### config.mk
export PLATFORM = asap7
export DESIGN_NAME = cargador_instrucciones_flat
export DESIGN_NICKNAME = d
export VERILOG_FILES = /design/src/rtl/cargador_instrucciones_if.sv /design/src/rtl/cargador_instrucciones.sv /design/src/flat_wrapper.sv
export SDC_FILE = /design/constraint.sdc
export NUM_CORES = 1
export LEC_CHECK = 0
export ABC_AREA = 1
export BUFFER_PORTS_ARGS = -buffer_cell BUFx2_ASAP7_75t_R
export CAP_MARGIN = 20
export CORE_MARGIN = 0.75
export CORE_UTILIZATION = 30
export CORNER = BC
export DETAILED_ROUTE_END_ITERATION = 8
export PLACE_DENSITY = 0.59
export SLEW_MARGIN = 25
export SYNTH_ARGS = -nofsm -noshare
export SYNTH_HDL_FRONTEND = slang
export SYNTH_SLANG_ARGS = --single-unit
export TNS_END_PERCENT = 1
### constraint.sdc
# times in ps, capacitances in fF
create_clock -name clk -period 290 [get_ports clk]
set_input_delay 43.5 -clock clk [delete_from_list [all_inputs] [get_ports clk]]
set_output_delay 43.5 -clock clk [all_outputs]
set_load 1 [all_outputs]
### src/rtl/cargador_instrucciones_if.sv
// Bus between the program loader and its surroundings: start/count request,
// the incoming byte stream, the instruction-memory write port and status.
//
// Byte handshake: a byte is transferred on a rising clk edge where
// byte_valido and byte_listo are both 1. byte_listo depends only on the
// loader state, never on byte_valido. The producer keeps byte_dato stable
// while byte_valido is high and has not yet been accepted.
interface cargador_instrucciones_if;
    logic        iniciar;
    logic [7:0]  num_palabras;
    logic        byte_valido;
    logic [7:0]  byte_dato;
    logic        byte_listo;
    logic        escribir_habilitar;
    logic [31:0] escribir_direccion;
    logic [31:0] escribir_dato;
    logic        cargando;
    logic        listo;
    logic        error;
    logic        cpu_reset;
    logic [2:0]  estado;

    // Loader side
    modport slave (
        input  iniciar, num_palabras, byte_valido, byte_dato,
        output byte_listo, escribir_habilitar, escribir_direccion, escribir_dato,
        output cargando, listo, error, cpu_reset, estado
    );

    // Host / stream source side
    modport master (
        output iniciar, num_palabras, byte_valido, byte_dato,
        input  byte_listo, escribir_habilitar, escribir_direccion, escribir_dato,
        input  cargando, listo, error, cpu_reset, estado
    );
endinterface

### src/rtl/cargador_instrucciones.sv
// Run-time program loader: packs a byte stream into little-endian 32-bit
// words and writes them to instruction memory at byte addresses 0,4,8,...
// The core is held in reset until the requested word count is written.
// bus.estado exposes the FSM state for debug.
module cargador_instrucciones #(
    parameter int PALABRAS = 128
) (
    input  logic                     clk,
    input  logic                     reset,
    cargador_instrucciones_if.slave  bus
);
    typedef enum logic [2:0] {
        INACTIVO  = 3'd0,
        RECIBIR   = 3'd1,
        ESCRIBIR  = 3'd2,
        TERMINADO = 3'd3,
        ERROR     = 3'd4
    } estado_t;

    localparam logic [7:0] MAX_PALABRAS = 8'(PALABRAS);

    estado_t     estado, estado_sig;
    logic [1:0]  byte_cnt;
    logic [7:0]  indice;
    logic [7:0]  num_reg;
    logic [31:0] ensamblado;
    logic [31:0] dir_reg;
    logic [31:0] dato_reg;
    logic        acepta;
    logic        arranque_ok;
    logic        ultima;

    assign acepta      = (estado == RECIBIR) && bus.byte_valido;
    assign arranque_ok = bus.iniciar && (bus.num_palabras != 8'd0) &&
                         (bus.num_palabras <= MAX_PALABRAS);
    assign ultima      = (indice == (num_reg - 8'd1));

    // State register
    always_ff @(posedge clk or posedge reset) begin
        if (reset) estado <= INACTIVO;
        else       estado <= estado_sig;
    end

    // Next state and state-decoded outputs
    always_comb begin
        estado_sig             = estado;
        bus.byte_listo         = 1'b0;
        bus.escribir_habilitar = 1'b0;
        bus.cargando           = 1'b0;
        bus.listo              = 1'b0;
        bus.error              = 1'b0;
        bus.cpu_reset          = 1'b1;
        case (estado)
            INACTIVO, TERMINADO, ERROR: begin
                if (bus.iniciar) begin
                    if (bus.num_palabras == 8'd0)              estado_sig = TERMINADO;
                    else if (bus.num_palabras > MAX_PALABRAS)  estado_sig = ERROR;
                    else                                       estado_sig = RECIBIR;
                end
                if (estado == TERMINADO) begin
                    bus.listo     = 1'b1;
                    bus.cpu_reset = 1'b0;
                end
                if (estado == ERROR) bus.error = 1'b1;
            end
            RECIBIR: begin
                bus.byte_listo = 1'b1;
                bus.cargando   = 1'b1;
                if (bus.byte_valido && byte_cnt == 2'd3) estado_sig = ESCRIBIR;
            end
            ESCRIBIR: begin
                bus.escribir_habilitar = 1'b1;
                bus.cargando           = 1'b1;
                estado_sig             = ultima ? TERMINADO : RECIBIR;
            end
            default: estado_sig = INACTIVO;
        endcase
    end

    // Byte assembly, word index and held write address/data
    always_ff @(posedge clk or posedge reset) begin
        if (reset) begin
            byte_cnt   <= 2'd0;
            indice     <= 8'd0;
            num_reg    <= 8'd0;
            ensamblado <= 32'd0;
            dir_reg    <= 32'd0;
            dato_reg   <= 32'd0;
        end else begin
            case (estado)
                INACTIVO, TERMINADO, ERROR: begin
                    if (arranque_ok) begin
                        byte_cnt   <= 2'd0;
                        indice     <= 8'd0;
                        ensamblado <= 32'd0;
                        num_reg    <= bus.num_palabras;
                    end
                end
                RECIBIR: begin
                    if (acepta) begin
                        ensamblado[{byte_cnt, 3'b000} +: 8] <= bus.byte_dato;
                        byte_cnt <= byte_cnt + 2'd1;
                        // Latch the completed word so it is stable during the strobe
                        if (byte_cnt == 2'd3) begin
                            dato_reg <= {bus.byte_dato, ensamblado[23:0]};
                            dir_reg  <= {22'd0, indice, 2'b00};
                        end
                    end
                end
                ESCRIBIR: begin
                    byte_cnt <= 2'd0;
                    if (!ultima) indice <= indice + 8'd1;
                end
                default: ;
            endcase
        end
    end

    assign bus.escribir_direccion = dir_reg;
    assign bus.escribir_dato      = dato_reg;
    assign bus.estado             = estado;
endmodule

### src/flat_wrapper.sv
// flat-port wrapper written by rule: the top's interface ports become plain ports
module cargador_instrucciones_flat 
#(
    parameter int PALABRAS = 128
)
  (clk, reset, bus_iniciar, bus_num_palabras, bus_byte_valido, bus_byte_dato, bus_byte_listo, bus_escribir_habilitar, bus_escribir_direccion, bus_escribir_dato, bus_cargando, bus_listo, bus_error, bus_cpu_reset, bus_estado);
  cargador_instrucciones_if bus_i ();
  input  logic clk;
  input  logic reset;
  input wire logic [$bits(bus_i.iniciar)-1:0] bus_iniciar;
  input wire logic [$bits(bus_i.num_palabras)-1:0] bus_num_palabras;
  input wire logic [$bits(bus_i.byte_valido)-1:0] bus_byte_valido;
  input wire logic [$bits(bus_i.byte_dato)-1:0] bus_byte_dato;
  output wire logic [$bits(bus_i.byte_listo)-1:0] bus_byte_listo;
  output wire logic [$bits(bus_i.escribir_habilitar)-1:0] bus_escribir_habilitar;
  output wire logic [$bits(bus_i.escribir_direccion)-1:0] bus_escribir_direccion;
  output wire logic [$bits(bus_i.escribir_dato)-1:0] bus_escribir_dato;
  output wire logic [$bits(bus_i.cargando)-1:0] bus_cargando;
  output wire logic [$bits(bus_i.listo)-1:0] bus_listo;
  output wire logic [$bits(bus_i.error)-1:0] bus_error;
  output wire logic [$bits(bus_i.cpu_reset)-1:0] bus_cpu_reset;
  output wire logic [$bits(bus_i.estado)-1:0] bus_estado;
  assign bus_i.iniciar = bus_iniciar;
  assign bus_i.num_palabras = bus_num_palabras;
  assign bus_i.byte_valido = bus_byte_valido;
  assign bus_i.byte_dato = bus_byte_dato;
  assign bus_byte_listo = bus_i.byte_listo;
  assign bus_escribir_habilitar = bus_i.escribir_habilitar;
  assign bus_escribir_direccion = bus_i.escribir_direccion;
  assign bus_escribir_dato = bus_i.escribir_dato;
  assign bus_cargando = bus_i.cargando;
  assign bus_listo = bus_i.listo;
  assign bus_error = bus_i.error;
  assign bus_cpu_reset = bus_i.cpu_reset;
  assign bus_estado = bus_i.estado;
  cargador_instrucciones #(.PALABRAS(PALABRAS)) u_core (.clk(clk), .reset(reset), .bus(bus_i));
endmodule
Yosys cells after proc, flatten, opt, wreduce, memory -nomap -nowiden
Cells that the tools add are included.

word-level totals
  word-level logic and storage cells = 69
  input port bits = 20
  register bits = 93
  output and inout port bits = 73

cells by class
  eq/ne operators = 11
  $lt $le $gt $ge = 2
  $add $sub $neg = 4
  shifts and indexed selects = 2
  muxes and demuxes = 25
  reductions and logical operators = 18

operators by type and width
  kind                      count
  $mux W32                  2
  $pmux W32 S2              1
  $bwmux W32                1
  $shift A8 B7 Y32 const A  1
  $shiftx A8 B7 Y32         1
  $mux W8                   2
  $pmux W8 S2               1
  $mux W3                   4
  $reduce_and A3 Y1         4
  $mux W1                   9
  $pmux W3 S3               1
  $add A8 B1 Y8 const B     1
  $eq A8 B8 Y1              1
  $gt A8 B8 Y1 const B      1
  $le A8 B8 Y1 const B      1
  $logic_not A8 Y1          1
  $reduce_bool A8 Y1        1
  $sub A8 B1 Y8 const B     1
  $neg A5 Y7                1
  $eq A3 B2 Y1 const B      2
  $mux W2                   3
  $ne A2 B2 Y1 const B      3
  $pmux W2 S3               1
  $logic_and A1 B1 Y1       4
  other kinds (11)          14

Depth between registers and ports, before layout
  word-level depth = 5
  gate-level depth with buffers = 12
  gate-level depth less buffers = 11

Worst setup path after synthesis
Ideal clock, no wire load.

  kind = flip-flop to flip-flop
  start = register u_core.num_reg[2]
  end = register u_core.indice[1]
  path buffers = 0
  cell stages (with the launch flop) = 10
  data arrival time = 222.5 ps
  library setup time = 15.1 ps
  required time = 274.9 ps
  clock period less this slack = 237.5 ps
  path slack = 52.5 ps
  cell sequence = DFFASRHQNx1 NAND3x2 NOR2x1 AOI21x1 NOR2x1 XOR2x2 NOR2x1 AOI21x1 NAND2x1 NAND2x1

on the way
  word-level cells in the longest chain between the ends = 4

RTL lines
  element                             line                           text
  start: declaration                  cargador_instrucciones.sv:25   logic [7:0] num_reg;
  start signal: assignment            cargador_instrucciones.sv:96   num_reg <= bus.num_palabras;
  $sub A8 B1 Y8                       cargador_instrucciones.sv:36   assign ultima = (indice == (num_reg - 8'd1));
  $eq A8 B8 Y1                        cargador_instrucciones.sv:36
  $ne A2 B2 Y1 (no source line)       -
  $reduce_and A3 Y1 (no source line)  -
  end signal: assignment              cargador_instrucciones.sv:112  if (!ultima) indice <= indice + 8'd1;
  end: declaration                    cargador_instrucciones.sv:24   logic [7:0] indice;

No other way between the ends.
A chain may end at the register's enable or synchronous reset.

Worst setup path after layout
  start = register u_core.estado[1] (netlist: u_core.bus.estado[1])
  end = output bus_cargando

on the way
  word-level cells in the longest chain between the ends = 3
  elaborated cells on any way between the ends = 4
  those cells by class = eq/ne (2); mux (1); reduce/logical (1)

RTL lines
  element                                              line                          text
  start: declaration                                   cargador_instrucciones.sv:22  estado_t estado, estado_sig;
  start signal: assignment                             cargador_instrucciones.sv:41  else estado <= estado_sig;
  $eq A3 B2 Y1 / $eq A3 B1 Y1 (equally long branches)  cargador_instrucciones.sv:53  case (estado)
  $reduce_or A2 Y1 (no source line) (*)                -
  $mux W1 (*)                                          cargador_instrucciones.sv:53
  end: declaration                                     flat_wrapper.sv:18            output wire logic [$bits(bus_i.cargando)-1:0] bus_cargando;

Mark *: on every way between the ends. The rest lies on a longest branch, timed or not.

==> results.json <==
{
  "outcome": "completed",
  "drv_cap": 0,
  "drive_gt1_share_pct": 20.0,
  "clk_path_buf_depth": 2,
  "dr_wl_m4_um": 78,
  "start_util_pct": 30.3,
  "cts_resized": 0,
  "drt-m2-wl_um": 624,
  "crit_fanout": 12,
  "place_hpwl_um": 1050,
  "clock_latency_ps": 48,
  "synthTopCellsByArea": "DFFASRHQNx1 (43%), NOR2x1 (8.5%), OAI21x1 (7.2%)",
  "required_ps": 247,
  "postCtsSetupBuffers": 0,
  "rsz0062_at_grt": "false",
  "worstPathCellList": "BUFx3, OR3x1, BUFx3, NAND2x1, BUFx2",
  "crit_top_cell": "BUFx3",
  "wl_m3_um": 616,
  "yosysTopAreaCell": "DFFASRHQNx1",
  "setup_viol": 0,
  "port_buffers": 68,
  "gr-usage-all-layers_pct": 5.77,
  "p_leak_nw": 39.1,
  "largest_reg_flops": 32,
  "drtIter0Drc": 79,
  "wl_um": 1370,
  "io_pins": 93,
  "start_kind": "register",
  "dieArea_um2": 298,
  "ys_ff_latch": 85,
  "cts_root_buffer": "BUFx4",
  "ys_types": 33,
  "final_util_pct": 35.2,
  "yosysSeqAreaShare_pct": 43.3,
  "cts_tree": "done",
  "max_freq_mhz": 3700,
  "path_clk_slew_ps": 19,
  "setup.worst_path.end_class": "output pin",
  "htreeDepth": 3,
  "dr.pass1.iters": 4,
  "cts.sinks": 85,
  "slowest_delay_ps": 58,
  "synthCells": 555,
  "grt_max_degree": 34,
  "vias_per_cell": 5.70,
  "pwr_density_cell_nw_per_um2": 23100,
  "slew_viol_final": 0,
  "syn2layout_area_growth_pct": 16.2,
  "seq_area_um2": 32.2,
  "layout_common_cells": "INVx1 (94), DFFASRHQNx1 (85), TIEHIx1 (85)",
  "yosysWarnings": 1,
  "multi_input_area_um2": 33.6,
  "die_h_um": 17.3,
  "rows": 58,
  "n_antenna_cell": 0,
  "irDropWorstVdd_v": 0.00485,
  "period_minus_slack_ps": 270,
  "grt_pass1_wl_um": 2230,
  "path_class": "register to output pin",
  "num_vias": 4717,
  "gp_congestion": 0.534,
  "die_x_um": 17.3,
  "synth_top_area_share_pct": 43.3,
  "drc": 0,
  "post_drt_wl_per_cell_um": 1.65,
  "grt_pass1_vias": 4488,
  "hold_violations": 0,
  "layout_commonest_cell": "INVx1",
  "grt-ovfl-total": 0,
  "syn_area_um2": 74.5,
  "core_um2": 246,
  "fin_crit_sh_pct": 93.2,
  "fin_tns_setup_ps": 0,
  "nets": 727,
  "finalClockSkew_ps": 3.08,
  "syn_avg_cell_area_um2": 0.134,
  "tightest_slew_ps": 97.8,
  "numCtsBuffers": 9,
  "antenna_left": 0,
  "max_slew_margin_pct": 69.4,
  "cp_slowest_cell": "DFFASRHQNx1",
  "num-fill-cells": 1241,
  "cts_hold_buf": 0,
  "crit_arrival_ps": 227,
  "min_path_type": "primary input to register"
}
[logic make-up after synthesis]
| kind of cell | Yosys count | synth area share (%) |
|---|---|---|
| compound gates | 113 | 15.6 |
| xor+xnor | 6 | 1.29 |
| buf+inv | 150 | 11.6 |
| flops | 85 | 43.3 |
| other cells | 2 | 0.117 |
| simple gates | 199 | 28.1 |
[synthesized netlist by cell type]
| cell | count |
|---|---|
| INVx3 | 3 |
| OA21x2 | 7 |
| BUFx4 | 2 |
| AO32x1 | 1 |
| XNOR2x2 | 1 |
| OR4x1 | 1 |
| NAND2x1 | 48 |
| NAND3x2 | 1 |
| NOR2x2 | 6 |
| INVx1 | 95 |
| TIEHIx1 | 1 |
| DFFASRHQNx1 | 85 |
| AND2x2 | 9 |
| TIELOx1 | 1 |
| BUFx3 | 1 |
| OAI21x1 | 46 |
| OR3x1 | 2 |
| NAND3x1 | 32 |
| XOR2x2 | 5 |
| BUFx2 | 38 |
| INVx5 | 1 |
| AND3x4 | 1 |
| AOI21x1 | 7 |
| BUFx6f | 5 |
| BUFx4f | 2 |
| AND3x1 | 18 |
| OR2x2 | 1 |
| NAND2x2 | 5 |
| INVx2 | 3 |
| AO21x1 | 51 |
| NOR2x1 | 72 |
| AO22x1 | 1 |
| NOR3x1 | 3 |
[worst max-delay path: cells and delay by family, from the launching register on]
kind	cells	cell delay, ps
flops	1	58
simple gates	2	48
buf+inv	3	70
[layout make-up]
type / instances / area share (%)
multi-input cells: 318 / 38.8
inverters: 102 / 5.39
clock inverters: 3 / 0.286
flip-flops and latches: 85 / 37.2
tie cells: 109 / 5.51
clock buffers: 12 / 1.50
repair buffers: 82 / 7.41
well taps: 116 / 3.91
[worst paths after layout]
kind                                 startpoint                               end  cells past startpoint  slack (ps)
max                        u_core.bus.estado[1]                      bus_cargando                      5          20
min reg2reg                    u_core.indice[6]                  u_core.indice[6]                      1          44
min                            bus_byte_dato[5]      u_core.bus.escribir_dato[29]                      2           7
max in group asynchronous                 reset  u_core.bus.escribir_direccion[3]                      3         200
max reg2reg                   u_core.num_reg[0]                  u_core.indice[7]                      9          27
min in group asynchronous                 reset  u_core.bus.escribir_direccion[9]                      2           7
[power breakdown]
part	leakage, nW	total (mW)	internal (mW)	switching (mW)
logic	28.5	1.07	0.403	0.664
registers	9.43	0.664	0.535	0.129
clock network	1.18	0.267	0.112	0.155
total	39.1	2.00	1.05	0.948
[metal layers]
layer  track usage (%)  share of wire [%]
M2                14.4                 46
M3                10.6                 45
M4                1.58                5.7
M5                1.95                3.4
M6                   0                  0
M7                   0                  0
[metrics by stage]
| step | hold WS, ps | total power [mW] | area [um^2] | setup slack, ps | std cells |
|---|---|---|---|---|---|
| after floorplan | 41.2 | 1.63 | 79.2 | 52.5 | 662 |
| after global placement | 44.0 | 1.75 | 85.0 | 36.1 | 812 |
| after detailed placement | 44.3 | 1.75 | 85.0 | 31.5 | 812 |
| after CTS | 5.26 | 2.01 | 86.6 | 16.6 | 827 |
| after global routing | 4.27 | 2.08 | 86.6 | 10.0 | 827 |
| final | 6.92 | 2.00 | 86.6 | 19.8 | 827 |
Power figures use the tool's default switching activity.
